[src/rtl/mac_job_sequencer_pkg.sv]
// Shared types and widths for the MAC job sequencer.
// Imported by the datapath and the sequencer top.
package mac_seq_pkg;

  typedef enum logic [1:0] {
    IDLE = 2'd0,
    RUN  = 2'd1,
    DONE = 2'd2
  } state_t;

  localparam int ACC_W  = 41;
  localparam int OP_W   = 16;
  localparam int PROD_W = 32;

endpackage

[src/rtl/mac_job_sequencer_alu.sv]
// Signed 16x16 multiply-accumulate datapath.
// Purely combinational; the caller owns the accumulator.
module alu
  import mac_seq_pkg::*;
(
  input  logic [OP_W-1:0]  x,
  input  logic [OP_W-1:0]  b,
  input  logic             zero,
  input  logic [ACC_W-1:0] sum_in,
  output logic [ACC_W-1:0] addend,
  output logic [ACC_W-1:0] sum_out
);

  logic signed [PROD_W-1:0] prod;

  always_comb begin
    prod = $signed(x) * $signed(b);
    addend = zero ? '0
                  : {{(ACC_W-PROD_W){prod[PROD_W-1]}}, prod};
    sum_out = sum_in + addend;
  end

endmodule

[src/rtl/mac_job_sequencer.sv]
// Job-level sequencer around the MAC datapath:
// length-bounded operand stream in, one sum out.
module mac_job_sequencer
  import mac_seq_pkg::*;
#(
  parameter int LEN_W = 12
) (
  input  logic             clk,
  input  logic             rst_n,
  input  logic             start_valid,
  output logic             start_ready,
  input  logic [LEN_W-1:0] start_len,
  input  logic             op_valid,
  output logic             op_ready,
  input  logic [OP_W-1:0]  op_x,
  input  logic [OP_W-1:0]  op_b,
  input  logic             op_zero,
  output logic             res_valid,
  input  logic             res_ready,
  output logic [ACC_W-1:0] res_sum,
  output logic             res_ovf,
  output logic             busy
);

  state_t           state_q;
  state_t           state_d;
  logic [ACC_W-1:0] acc_q;
  logic [ACC_W-1:0] addend;
  logic [ACC_W-1:0] sum_out;
  logic [LEN_W-1:0] count_q;
  logic [LEN_W-1:0] len_q;
  logic             ovf_q;
  logic             last_op;
  logic             wrap;

  alu u_alu (
    .x       (op_x),
    .b       (op_b),
    .zero    (op_zero),
    .sum_in  (acc_q),
    .addend  (addend),
    .sum_out (sum_out)
  );

  assign start_ready = (state_q == IDLE);
  assign op_ready    = (state_q == RUN);
  assign res_valid   = (state_q == DONE);
  assign busy        = (state_q != IDLE);
  assign res_sum     = acc_q;
  assign res_ovf     = ovf_q;

  assign last_op = (count_q == len_q - LEN_W'(1));
  // Same-sign operands whose sum flips sign wrapped.
  assign wrap = (acc_q[ACC_W-1] == addend[ACC_W-1])
             && (sum_out[ACC_W-1] != acc_q[ACC_W-1]);

  always_comb begin
    state_d = state_q;
    unique case (state_q)
      IDLE:
        if (start_valid)
          state_d = (start_len == '0) ? DONE : RUN;
      RUN:
        if (op_valid && last_op)
          state_d = DONE;
      DONE:
        if (res_ready)
          state_d = IDLE;
      default:
        state_d = IDLE;
    endcase
  end

  always_ff @(posedge clk) begin
    if (!rst_n) begin
      state_q <= IDLE;
      acc_q   <= '0;
      count_q <= '0;
      len_q   <= '0;
      ovf_q   <= 1'b0;
    end else begin
      state_q <= state_d;
      if (start_ready && start_valid) begin
        len_q   <= start_len;
        acc_q   <= '0;
        count_q <= '0;
        ovf_q   <= 1'b0;
      end
      if (op_ready && op_valid) begin
        acc_q   <= sum_out;
        ovf_q   <= ovf_q | wrap;
        count_q <= count_q + LEN_W'(1);
      end
    end
  end

  

  

  

  

  

endmodule

[config.mk]
export PLATFORM = asap7
export DESIGN_NAME = mac_job_sequencer
export DESIGN_NICKNAME = d
export VERILOG_FILES = /design/src/rtl/mac_job_sequencer_pkg.sv /design/src/rtl/mac_job_sequencer_alu.sv /design/src/rtl/mac_job_sequencer.sv
export SDC_FILE = /design/constraint.sdc
export NUM_CORES = 1
export LEC_CHECK = 0
export BUFFER_PORTS_ARGS = -buffer_cell BUFx4_ASAP7_75t_R
export CORE_MARGIN = 1.5
export CORE_UTILIZATION = 69
export CORNER = WC
export DETAILED_ROUTE_END_ITERATION = 16
export GPL_ROUTABILITY_DRIVEN = 0
export PLACE_DENSITY = 0.9
export SETUP_SLACK_MARGIN = 40.0
export SLEW_MARGIN = 20
export SYNTH_ARGS = -nofsm -noshare
export SYNTH_HDL_FRONTEND = slang
export SYNTH_SLANG_ARGS = --single-unit
[constraint.sdc]
# times in ps, capacitances in fF
create_clock -name clk -period 3480 [get_ports clk]
set_input_delay 522 -clock clk [delete_from_list [all_inputs] [get_ports clk]]
set_output_delay 522 -clock clk [all_outputs]
set_load 1 [all_outputs]
# --- Yosys cells after proc, flatten, opt, wreduce, memory -nomap -nowiden ---
# Cells that the tools add are included.
op_classes:
  addsub: 3
  n_mul: 1
  div: 0
  magnitude_cmp: 0
  eq_ne: 8
  shift: 0
  muxes: 12
  bitwise: 1
  n_reduce_logical: 9
ops:
  columns: ["cell", "count"]
  rows:
  - ["$mux W41", 3]
  - ["$add A41 B41 Y41", 1]
  - ["$mul A16 B16 Y32", 1]
  - ["$mux W12", 2]
  - ["$add A12 B1 Y12 const B", 1]
  - ["$eq A12 B12 Y1", 1]
  - ["$logic_not A12 Y1", 1]
  - ["$sub A12 B1 Y12 const B", 1]
  - ["$mux W2", 4]
  - ["$pmux W2 S3", 1]
  - ["$logic_and A1 B1 Y1", 4]
  - ["$ne A2 B1 Y1 const B", 2]
  - ["$reduce_bool A2 Y1", 2]
  - ["$reduce_and A3 Y1", 1]
  - ["$eq A2 B1 Y1 const B", 1]
  - ["$eq A2 B2 Y1 const B", 1]
  - ["$logic_not A2 Y1", 1]
  - ["$mux W1", 2]
  - ["$ne A2 B2 Y1 const B", 1]
  - ["$eq A1 B1 Y1", 1]
  - ["$ne A1 B1 Y1", 1]
  - ["$or A1 B1 Y1", 1]
word_totals:
  register_bits: 68
  latch_bits: 0
  mem_bits_rw: 0
  rom_bits: 0
  in_bits: 50
  output_inout_bits: 46
  word_cells: 39
  memories: 0

# --- Logic depth before layout (Yosys ltp) ---
# Gate-level depths: netlist of the first run.
depth:
  depth_word: 7
  ltp_mapped: 35
  depth_no_buf: 31

# --- Hierarchy ---
# Synthesis of the first run repeated with hierarchy kept, for this count alone.
hier_totals:
  cells_unflattened: 2171
  hier_area_um2: 237.785
by_module_without_submodules:
  columns: ["mod", "n_inst", "cells_per_inst", "area_each_um2", "seq_area_each_um2"]
  rows:
  - ["alu", 1, 1781, 188.344, 0.000]
  - ["mac_job_sequencer", 1, 390, 49.441, 19.829]

# --- Least setup slack after synthesis of the first run ---
# Ideal clock, no wire load.
synth_timing:
  path_type: "input-to-reg"
  start: "in op_x[1]"
  end: "reg acc_q[36] (netlist: res_sum[36])"
  setup_ps: 9.3
  arrival_ps: 2137.7
  t_required_ps: 3470.7
  slack_ps: 1333.0
  path_stages: 28
  n_path_buf: 3
  cell_sequence: "BUFx2 > BUFx2 > AND2x2 > FAx1 > INVx1 > FAx1 > INVx1 > AND3x1 > FAx1 > XOR2x2 > FAx1 > INVx1 > OA211x2 > OA211x2 > OR4x2 > AOI21x1 > OAI21x1 > OR5x1 > OA211x2 > OR4x1 > OA211x2 > OR4x1 > AO21x2 > AO21x1 > BUFx6f > OR4x1 > AO32x1 > AO21x2"
synth_between:
  elab_chain_cells: 4
synth_rtl:
  columns: ["item", "line_no", "rtl"]
  rows:
  - ["start: declaration", "mac_job_sequencer.sv:15", "input logic [OP_W-1:0] op_x,"]
  - ["$mul A16 B16 Y32", "mac_job_sequencer_alu.sv:17", "prod = $signed(x) * $signed(b);"]
  - ["$mux W41", "mac_job_sequencer_alu.sv:18", "addend = zero ? '0"]
  - ["$add A41 B41 Y41", "mac_job_sequencer_alu.sv:20", "sum_out = sum_in + addend;"]
  - ["$mux W41", "mac_job_sequencer.sv:89", "if (op_ready && op_valid) begin"]
  - ["end signal: assignment", "mac_job_sequencer.sv:90", "acc_q <= sum_out;"]
  - ["end: declaration", "mac_job_sequencer.sv:27", "logic [ACC_W-1:0] acc_q;"]
# No other way between the ends.
# A chain may end at the register's enable or synchronous reset.

# --- Final worst setup path of the first run ---
layout_timing:
  start: "in op_b[2]"
  end: "reg acc_q[38] (netlist: res_sum[38])"
layout_between:
  elab_chain_cells: 4
layout_rtl:
  columns: ["item", "line_no", "rtl"]
  rows:
  - ["start: declaration", "mac_job_sequencer.sv:16", "input logic [OP_W-1:0] op_b,"]
  - ["$mul A16 B16 Y32", "mac_job_sequencer_alu.sv:17", null]
  - ["$mux W41", "mac_job_sequencer_alu.sv:18", null]
  - ["$add A41 B41 Y41", "mac_job_sequencer_alu.sv:20", null]
  - ["$mux W41", "mac_job_sequencer.sv:89", null]
# No other way between the ends.

==> results of run 1 <==
## path summary, 6_finish.rpt
path | depth (start not counted) | endpoint
worst max-delay path | 30 | res_sum[38]$_SDFFE_PN0P_
worst max register to register | 26 | res_sum[38]$_SDFFE_PN0P_
worst min register to register | 1 | res_sum[40]$_SDFFE_PN0P_
worst min-delay path | 1 | res_sum[40]$_SDFFE_PN0P_
## stage by stage
step | hold slack, ps | worst slack [ps] | area [sq um] | instances
after floorplan | 85.6 | 1333 | 240 | 2205
after global placement | 87.8 | 1252 | 245 | 2315
after detailed placement | 89.5 | 1211 | 245 | 2315
after CTS | 90.0 | 1311 | 248 | 2331
after global routing | 93.7 | 1226 | 248 | 2333
final | 90.3 | 1295 | 248 | 2333
## layout by cell type, fill, tap and decap left out, types with 43 or more instances in the layout
cell type  instances
OAI21x1           43
BUFx4            104
OA211x2           51
AO21x1            64
INVx1            465
OR3x1             63
XOR2x2            59
MAJx2             46
AND3x1            74
XNOR2x2          109
AND2x2           309
DFFHQNx1          68
OR2x2             47
NAND2x1           90
FAx1             236
NOR2x1            83
OA21x2            76
## metal layers
layer / vias to the layer above / share of wire [%]
M1: 6397 / -
M3: 1241 / 53
M4: 115 / 11
M2: 9846 / 33
M5: 2 / 2.2
M6: 0 / 0
M7: - / 0
## sequential cells by signal (all words and copies together) (netlist names)
register and count:
res_sum 41, count_q 12, len_q 12, state_q 2, res_ovf 1
## synth_stat cells
cell	instances	area (sq um)
AND2x4	1	0.146
NAND3x1	6	0.962
AND4x1	19	1.94
INVx1	466	20.4
BUFx6f	1	0.146
AO31x2	2	0.467
FAx1	236	48.2
AOI21x1	28	3.27
OR4x1	26	2.65
OA211x2	51	5.95
AO211x2	14	3.27
NOR2x1	83	7.26
AND3x1	74	6.47
DFFHQNx1	68	19.8
OAI21x1	43	5.02
NAND2x2	1	0.146
AND5x1	3	0.350
XOR2x2	59	9.46
AO221x1	8	1.17
OR3x1	63	5.51
AOI22x1	3	0.437
AO21x2	3	0.306
NAND2x1	90	7.87
AO21x1	64	5.60
OA221x2	2	0.467
OAI22x1	5	0.729
AND2x2	309	27.0
AO32x1	26	3.03
MAJx2	46	6.04
OA31x2	7	1.53
OR5x1	10	1.17
BUFx2	125	9.11
OA21x2	76	7.76
XNOR2x2	109	17.5
OR2x2	47	4.11
NOR3x1	10	1.60
AOI221x1	3	0.612
AO22x1	2	0.262
OA22x2	3	0.437
OR4x2	1	0.117
OA222x2	1	0.175
AOI211x1	11	1.92
## cell type report
cell class	count	area share (%)
well taps	136	1.60
clock buffers	12	0.900
clock inverters	4	0.147
inverters	466	8.23
repair buffers	102	4.12
multi-input cells	1545	77.0
flip-flops and latches	68	8.00
## kinds of logic (layout without fill, tap and decap cells)
kind of cell,Yosys count,count (layout),share of synthesized area (%)
flip-flops,68,68,8.25
AND/OR/NAND/NOR,743,743,28.0
XOR/XNOR,168,168,11.2
adder cells (fa/ha/maj),282,282,22.6
buffers and inverters,592,584,12.3
AO/OA/AOI/OAI,352,352,17.6
## critical path: cells and delay by family
kind / cells / cell delay, ps
fa+ha+maj: 7 / 616
compound gates: 9 / 443
simple gates: 8 / 421
buf+inv: 5 / 211
xor+xnor: 1 / 50
==> impl_metrics.env, run 1 <==
export IMPL_cts_buffer_depth=2
export IMPL_period_needed_ps=2185
export IMPL_tns_ps=0
export IMPL_setup_violations_final=0
export IMPL_start_util_pct=70.3
export IMPL_area_delta_synth_final_pct=3.13
export IMPL_yosys_warnings=1
export IMPL_routedWlPerCell_um=2.01
export IMPL_syn_avg_cell_area_sq_um=0.109
export IMPL_via_count=17601
export IMPL_core_area_sq_um=342
export IMPL_synth_area_sq_um=240
export IMPL_finalNetCount=2478
export IMPL_grt_pass1_wl_um=7830
export IMPL_grt_remaining_overflow=0
export IMPL_dieArea_sq_um=469
export IMPL_cp_end_kind="register"
export IMPL_reg2reg_slack_ps=2205
export IMPL_m2_length_um=1550
export IMPL_final_layout_size_suffix_gt1_share_pct=38.7
export IMPL_seq_area_sq_um=19.8
export IMPL_track_usage_pct=12.1
export IMPL_grt_pass1_vias=16783
export IMPL_vias_per_cell=7.54
export IMPL_io_pin_count=96
export IMPL_status="finished clean"
export IMPL_dr_wl_m3_um=2510
export IMPL_multiInputGateArea_sq_um=191
export IMPL_crit_top_cell="FAx1"
export IMPL_syn_nets=2491
export IMPL_final_antenna_net_count=0
export IMPL_slew_headroom_pct=26.4
export IMPL_fin_util_pct=72.5
export IMPL_holdBufCountCts=0
export IMPL_clk_pin_slew_ps=37
export IMPL_n_fill_cell=1521
export IMPL_maxCapViolations=0
export IMPL_worst_pin_slew_ps=235
export IMPL_fin_worst_skew_ps=7.88
export IMPL_yosysSeqAreaShare_pct=8.25
export IMPL_min_from="res_sum[40]$_SDFFE_PN0P_"
export IMPL_routed_wl_um=4700
export IMPL_synth_seq_cells=68
export IMPL_drtIter0Drc=432
export IMPL_slew_viol_final=0
export IMPL_grt_max_degree=61
export IMPL_m2_usage_pct=27.8
export IMPL_critPathLaunchType="primary input"
export IMPL_fin_crit_sh_pct=62.8
export IMPL_cts_root_buffer="BUFx4"
export IMPL_cts_buffers=9
export IMPL_synth_cell_type_count=42
export IMPL_slowest_stage="FAx1"
export IMPL_r2r_start="res_sum[0]$_SDFFE_PN0P_"
export IMPL_io_buffer_count=95
export IMPL_rsz0062_at_grt="no"
export IMPL_critPathMaxStageDelay_ps=135
export IMPL_worstSetupPathType="in2reg"
export IMPL_dieWidth_um=21.7
export IMPL_hold_violations=0
export IMPL_post_cts_resized=0
export IMPL_hpwl_um=3930
export IMPL_post_cts_setup_buffers=0
export IMPL_dr_pass1_iters=5
export IMPL_cts_tree="built"
export IMPL_holdCritPathClass="reg2reg"
export IMPL_h_tree_depth=3
export IMPL_use_m3_pct=26.4
export IMPL_arrival_ps=2272
export IMPL_fp_dieH_um=21.7
export IMPL_critPathMaxFanout=21
export IMPL_m4_usage_pct=1.79
export IMPL_drt_drc_violations_left=0
export IMPL_cts_sinks=68
export IMPL_critical_path_startpoint="op_b[2]"
export IMPL_top_usage_layer="M2"
export IMPL_diodes=0
export IMPL_wl_m4_um=535
export IMPL_std_cell_rows=68
export IMPL_netlist_instances=2205
export IMPL_clock_latency_ps=94
export IMPL_worst_endpoint_required_ps=3568
export IMPL_max_freq_ghz=0.458
Power of run 1 is left out: the tool's default activity adds up to more than one toggle a clock period on the data nets, which glitch-free logic cannot reach.
==> run 2: changes to the inputs <==
--- a/config.mk
+++ b/config.mk
@@ -5,13 +5,14 @@
 export SDC_FILE = /design/constraint.sdc
 export NUM_CORES = 1
 export LEC_CHECK = 0
+export ABC_AREA = 1
 export BUFFER_PORTS_ARGS = -buffer_cell BUFx4_ASAP7_75t_R
 export CORE_MARGIN = 1.5
-export CORE_UTILIZATION = 69
+export CORE_UTILIZATION = 64
 export CORNER = WC
 export DETAILED_ROUTE_END_ITERATION = 16
 export GPL_ROUTABILITY_DRIVEN = 0
-export PLACE_DENSITY = 0.9
+export PLACE_DENSITY = 0.85
 export SETUP_SLACK_MARGIN = 40.0
 export SLEW_MARGIN = 20
 export SYNTH_ARGS = -nofsm -noshare
==> constraint.sdc (replaced) <==
# times in ps, capacitances in fF
create_clock -name clk -period 2100 [get_ports clk]
set_input_delay 315 -clock clk [delete_from_list [all_inputs] [get_ports clk]]
set_output_delay 315 -clock clk [all_outputs]
set_load 1 [all_outputs]
==> run 2 against run 1 <==
  * Critical path depth increased by 3
  * Hold slack got worse by 2.1 ps
  * Wire length decreased by 6.1%
  * Non-clock buffer count grew 7
  * Area after synthesis fell by 2.7%
  * Register-to-register slack worse by 1100 ps
  * Cell count increased by 1.5%
  * Via count fell by 6.7%
==> impl_metrics.env, run 2 <==
export IMPL_area_delta_synth_final_pct=4.18
export IMPL_drtIter0Drc=356
export IMPL_tns_ps=0
export IMPL_slew_viol_final=0
export IMPL_fin_worst_skew_ps=7.86
export IMPL_status="finished clean"
export IMPL_cp_end_kind="register"
export IMPL_arrival_ps=1929
export IMPL_multiInputGateArea_sq_um=182
export IMPL_m4_usage_pct=1.62
export IMPL_use_m3_pct=25.0
export IMPL_slew_headroom_pct=23.8
export IMPL_final_antenna_net_count=0
export IMPL_drt_drc_violations_left=0
export IMPL_period_needed_ps=1860
export IMPL_holdBufCountCts=0
export IMPL_largest_register_ffs=41
export IMPL_holdCritPathClass="reg2reg"
export IMPL_diodes=0
export IMPL_dieArea_sq_um=489
export IMPL_worst_endpoint_required_ps=2169
export IMPL_synthArstFlopShare_pct=0
export IMPL_maxCapViolations=0
export IMPL_synth_area_sq_um=234
export IMPL_via_count=16429
export IMPL_synthFlopType="DFFHQNx1"
export IMPL_synth_top_area_share_pct=20.6
export IMPL_cts_root_buffer="BUFx4"
export IMPL_top_usage_layer="M2"
export IMPL_fin_crit_sh_pct=88.6
export IMPL_fp_dieH_um=22.1
export IMPL_finalNetCount=2509
export IMPL_grt_max_degree=45
export IMPL_clock_latency_ps=95
export IMPL_hold_violations=0
export IMPL_final_layout_size_suffix_gt1_share_pct=30.9
export IMPL_setup_violations_final=0
export IMPL_synth_most_common_cell="INVx1"
export IMPL_grt_pass1_vias=16035
export IMPL_seq_area_sq_um=19.8
export IMPL_synth_seq_cells=68
export IMPL_yosysTopAreaCell="FAx1"
export IMPL_syn_nets=2494
export IMPL_critPathMaxFanout=17
export IMPL_slowest_stage="FAx1"
export IMPL_yosys_warnings=1
export IMPL_io_buffer_count=95
export IMPL_synthTopCellsByArea="FAx1, AND2x2, INVx1, XOR2x2, DFFHQNx1"
export IMPL_hpwl_um=3790
export IMPL_n_fill_cell=1797
export IMPL_post_cts_resized=0
export IMPL_stdcell_count=2368
export IMPL_syn_avg_cell_area_sq_um=0.106
export IMPL_max_freq_ghz=0.538
export IMPL_worstSetupPathType="in2reg"
export IMPL_track_usage_pct=11.3
export IMPL_synth_cell_type_count=42
export IMPL_h_tree_depth=3
export IMPL_routed_wl_um=4410
export IMPL_dp_cells=2350
export IMPL_mostFrequentLayoutCell="INVx1"
export IMPL_netlist_instances=2208
export IMPL_cts_buffers=9
export IMPL_worst_pin_slew_ps=244
export IMPL_grt_pass1_wl_um=7470
export IMPL_vias_per_cell=6.94
export IMPL_cts_buffer_depth=2
export IMPL_std_cell_rows=70
export IMPL_routedWlPerCell_um=1.86
export IMPL_grt_remaining_overflow=0
export IMPL_yosysSeqAreaShare_pct=8.48
export IMPL_clk_pin_slew_ps=39
export IMPL_cts_tree="built"
export IMPL_critPathLaunchType="primary input"
export IMPL_post_cts_setup_buffers=0
export IMPL_start_util_pct=64.9
export IMPL_io_pin_count=96
export IMPL_dr_pass1_iters=4
export IMPL_m2_usage_pct=26.5
export IMPL_rsz0062_at_grt="no"
export IMPL_critPathMaxStageDelay_ps=131
export IMPL_synth_common_cells="INVx1, AND2x2, FAx1"
export IMPL_core_area_sq_um=360
export IMPL_mostFrequentLayoutCells="INVx1, AND2x2, FAx1"
export IMPL_crit_top_cell="AND2x2"
export IMPL_cts_sinks=68
export IMPL_dieWidth_um=22.1
==> run 2: cell types whose count changed in the layout (fill, tap and decap cells not counted), moves of 31 or more <==
cell / before / now
AND3x1: 74 / 43
AO21x1: 64 / 102
AOI21x1: 28 / 114
INVx1: 465 / 529
MAJx2: 46 / 8
NOR2x1: 83 / 147
OA21x2: 76 / 36
OAI21x1: 43 / 91
OR2x2: 47 / 14
OR3x1: 63 / 16
XNOR2x2: 109 / 12
XOR2x2: 59 / 133
==> run 2: worst paths after layout <==
check / start / endpoint / slack (ps) / cells after the start
setup / recovery: op_x[2] / res_ovf$_SDFFE_PN0P_ / 240 / 33
hold / removal: len_q[6]$_SDFFE_PN0P_ / len_q[6]$_SDFFE_PN0P_ / 88 / 1
setup reg to reg: res_sum[0]$_SDFFE_PN0P_ / res_sum[33]$_SDFFE_PN0P_ / 1108 / 26
hold reg to reg: len_q[6]$_SDFFE_PN0P_ / len_q[6]$_SDFFE_PN0P_ / 88 / 1
==> run 2: final cells by class <==
| type | instances | share of cell area, % |
|---|---|---|
| Inverter | 534 | 9.63 |
| Clock inverter | 5 | 0.389 |
| Timing Repair Buffer | 109 | 4.60 |
| Tap cell | 140 | 1.68 |
| Sequential cell | 68 | 8.14 |
| Multi-Input combinational cell | 1501 | 74.8 |
| Clock buffer | 11 | 0.736 |
==> run 2: per-layer routing <==
metal | up-vias | wire (um)
M1 | 6118 | -
M2 | 9201 | 1510
M3 | 1029 | 2350
M4 | 81 | 486
M5 | 0 | 58
M6 | 0 | 0
M7 | - | 0
==> run 2: per-stage QoR <==
| step | setup WS (ps) | hold slack, ps | utilization, % | cell area [sq um] |
|---|---|---|---|---|
| 6_report | 240 | 88.1 | 67.6 | 244 |
| 4_1_cts | 243 | 88.8 | 67.5 | 243 |
| 5_1_grt | 177 | 91.2 | 67.6 | 244 |
| 3_5_place_dp | 142 | 88.8 | 66.7 | 240 |
| 2_1_floorplan | 243 | 80.6 | - | 234 |
| 3_3_place_gp | 164 | 84.7 | 66.6 | 240 |
==> run 2: critical path: cells and delay by family <==
family | cells | cell delay [ps]
AO/OA/AOI/OAI | 10 | 322
XOR/XNOR | 1 | 53
adder cells (fa/ha/maj) | 4 | 433
buffers and inverters | 5 | 202
AND/OR/NAND/NOR | 13 | 592
==> run 2: kinds of logic (layout without fill, tap and decap cells) <==
family,after synthesis,after routing,share of synthesized area (%)
AO/OA/AOI/OAI,393,393,18.3
flip-flops,68,68,8.48
buffers and inverters,639,659,13.6
XOR/XNOR,150,150,10.3
AND/OR/NAND/NOR,714,714,28.3
adder cells (fa/ha/maj),244,244,21.1
Power of run 2 is left out for the same reason.
==> run 3: changes to the inputs <==
--- a/config.mk
+++ b/config.mk
@@ -18,3 +18,4 @@
 export SYNTH_ARGS = -nofsm -noshare
 export SYNTH_HDL_FRONTEND = slang
 export SYNTH_SLANG_ARGS = --single-unit
+export TNS_END_PERCENT = 30
==> constraint.sdc (replaced) <==
# times in ps, capacitances in fF
create_clock -name clk -period 2110 [get_ports clk]
set_input_delay 316.5 -clock clk [delete_from_list [all_inputs] [get_ports clk]]
set_output_delay 316.5 -clock clk [all_outputs]
set_load 1 [all_outputs]
==> run 3 against run 2 <==
  * Clock skew is 0.75 ps higher
  * Worst setup slack worse by 8.6 ps
  * Critical endpoint unchanged
  * Core utilization hardly changed
  * Largest cell class unchanged
  * Wire length is 0.36% higher
  * Flip-flop and latch count stayed put
==> impl_metrics.env, run 3 (synthesis gave the netlist of run 2 again) <==
export IMPL_dr_wl_m3_um=2350
export IMPL_clk_pin_slew_ps=41
export IMPL_n_fill_cell=1849
export IMPL_r2r_start="res_sum[0]$_SDFFE_PN0P_"
export IMPL_drt_drc_violations_left=0
export IMPL_max_freq_ghz=0.532
export IMPL_slew_headroom_pct=22.7
export IMPL_multiInputGateArea_sq_um=182
export IMPL_cts_root_buffer="BUFx4"
export IMPL_io_buffer_count=95
export IMPL_hpwl_um=3800
export IMPL_mostFrequentLayoutCell="INVx1"
export IMPL_finalNetCount=2509
export IMPL_period_needed_ps=1879
export IMPL_post_cts_resized=0
export IMPL_hold_violations=0
export IMPL_arrival_ps=1947
export IMPL_m2_length_um=1470
export IMPL_mostFrequentLayoutCells="INVx1, AND2x2, FAx1"
export IMPL_via_count=16463
export IMPL_slowest_stage="FAx1"
export IMPL_fin_ws_ps=231
export IMPL_holdBufCountCts=0
export IMPL_cp_end_kind="register"
export IMPL_worst_endpoint_required_ps=2178
export IMPL_core_area_sq_um=360
export IMPL_dieArea_sq_um=489
export IMPL_final_layout_size_suffix_gt1_share_pct=30.9
export IMPL_min_from="len_q[6]$_SDFFE_PN0P_"
export IMPL_largest_register_ffs=41
export IMPL_start_util_pct=64.9
export IMPL_fin_crit_sh_pct=89.0
export IMPL_grt_pass1_wl_um=7540
export IMPL_critPathLaunchType="primary input"
export IMPL_cts_tree="built"
export IMPL_fp_dieH_um=22.1
export IMPL_cts_buffers=9
export IMPL_drtIter0Drc=337
export IMPL_io_pin_count=96
export IMPL_cts_buffer_depth=2
export IMPL_cts_sinks=68
export IMPL_crit_top_cell="INVx1"
export IMPL_grt_remaining_overflow=0
export IMPL_fin_worst_skew_ps=8.61
export IMPL_worstSetupPathType="in2reg"
export IMPL_fin_util_pct=67.6
export IMPL_track_usage_pct=11.4
export IMPL_dr_pass1_iters=4
export IMPL_clock_latency_ps=95
export IMPL_critPathMaxStageDelay_ps=145
export IMPL_maxCapViolations=0
export IMPL_status="finished clean"
export IMPL_setup_violations_final=0
export IMPL_critical_path_startpoint="op_x[0]"
export IMPL_worst_pin_slew_ps=248
export IMPL_seq_area_sq_um=19.8
export IMPL_routed_wl_um=4420
export IMPL_final_antenna_net_count=0
export IMPL_path_delay_family="simple AND/OR/NAND/NOR gates"
export IMPL_grt_pass1_vias=16234
export IMPL_crit_buf_inv=7
export IMPL_critPathMaxFanout=18
export IMPL_std_cell_rows=70
export IMPL_grt_max_degree=45
export IMPL_tns_ps=0
export IMPL_holdCritPathClass="reg2reg"
export IMPL_rsz0062_at_grt="no"
export IMPL_area_delta_synth_final_pct=4.20
export IMPL_h_tree_depth=3
export IMPL_vias_per_cell=6.95
export IMPL_wl_m4_um=523
export IMPL_routedWlPerCell_um=1.87
export IMPL_slew_viol_final=0
export IMPL_diodes=0
export IMPL_pre_cts_ws_ps=150
export IMPL_dieWidth_um=22.1
export IMPL_post_cts_setup_buffers=0
==> run 3: cell types whose count changed in the layout (fill, tap and decap cells not counted) <==
cell    before  now
BUFx10       2    3
BUFx6f       3    2
==> run 3: worst register-to-register path, stage delays in order, from the launching register on <==
cell and delay, ps:
DFFHQNx1 80, INVx1 28, NAND2x1 37, FAx1 42
INVx1 37, OA21x2 41, OAI21x1 18, FAx1 33
INVx1 34, FAx1 54, NOR2x1 41, AO21x1 49
AO21x1 40, AOI21x1 34, OAI21x1 23, AOI21x1 36
OAI21x1 32, NAND2x1 30, OAI21x1 25, AOI21x1 30
OAI21x1 30, AOI21x1 37, OAI21x1 34, AOI21x1 47
AND2x2 46, OAI21x1 15, AOI21x1 19
==> run 3: metal layers <==
metal | GRT usage (%) | part of all wire (%) | up-vias
M4 | 1.63 | 12 | 99
M3 | 24.9 | 53 | 1081
M1 | - | - | 6117
M5 | 1.60 | 1.9 | 0
M6 | 0 | 0 | 0
M2 | 26.7 | 33 | 9166
M7 | 0 | 0 | -
==> run 3: path summary, 6_finish.rpt <==
path / to / slack, ps / cells after the start
max reg2reg: res_ovf$_SDFFE_PN0P_ / 1116 / 26
min: len_q[6]$_SDFFE_PN0P_ / 88 / 1
max: res_ovf$_SDFFE_PN0P_ / 231 / 35
min reg2reg: len_q[6]$_SDFFE_PN0P_ / 88 / 1
==> run 3: stage by stage <==
stage	area [sq um]	hold slack (ps)	instances
4_1_cts	243	87.3	2366
6_report	244	88.4	2368
2_1_floorplan	234	80.6	2208
3_5_place_dp	241	87.3	2350
5_1_grt	244	90.4	2368
3_3_place_gp	240	84.7	2345
==> run 3: cell type report <==
| class | count | share of cell area (%) |
|---|---|---|
| clock inverter | 5 | 0.389 |
| timing repair buffer | 109 | 4.62 |
| sequential | 68 | 8.14 |
| clock buffer | 11 | 0.736 |
| multi-input combinational | 1501 | 74.8 |
| inverter | 534 | 9.62 |
| tap | 140 | 1.68 |
Power of run 3 is left out for the same reason.
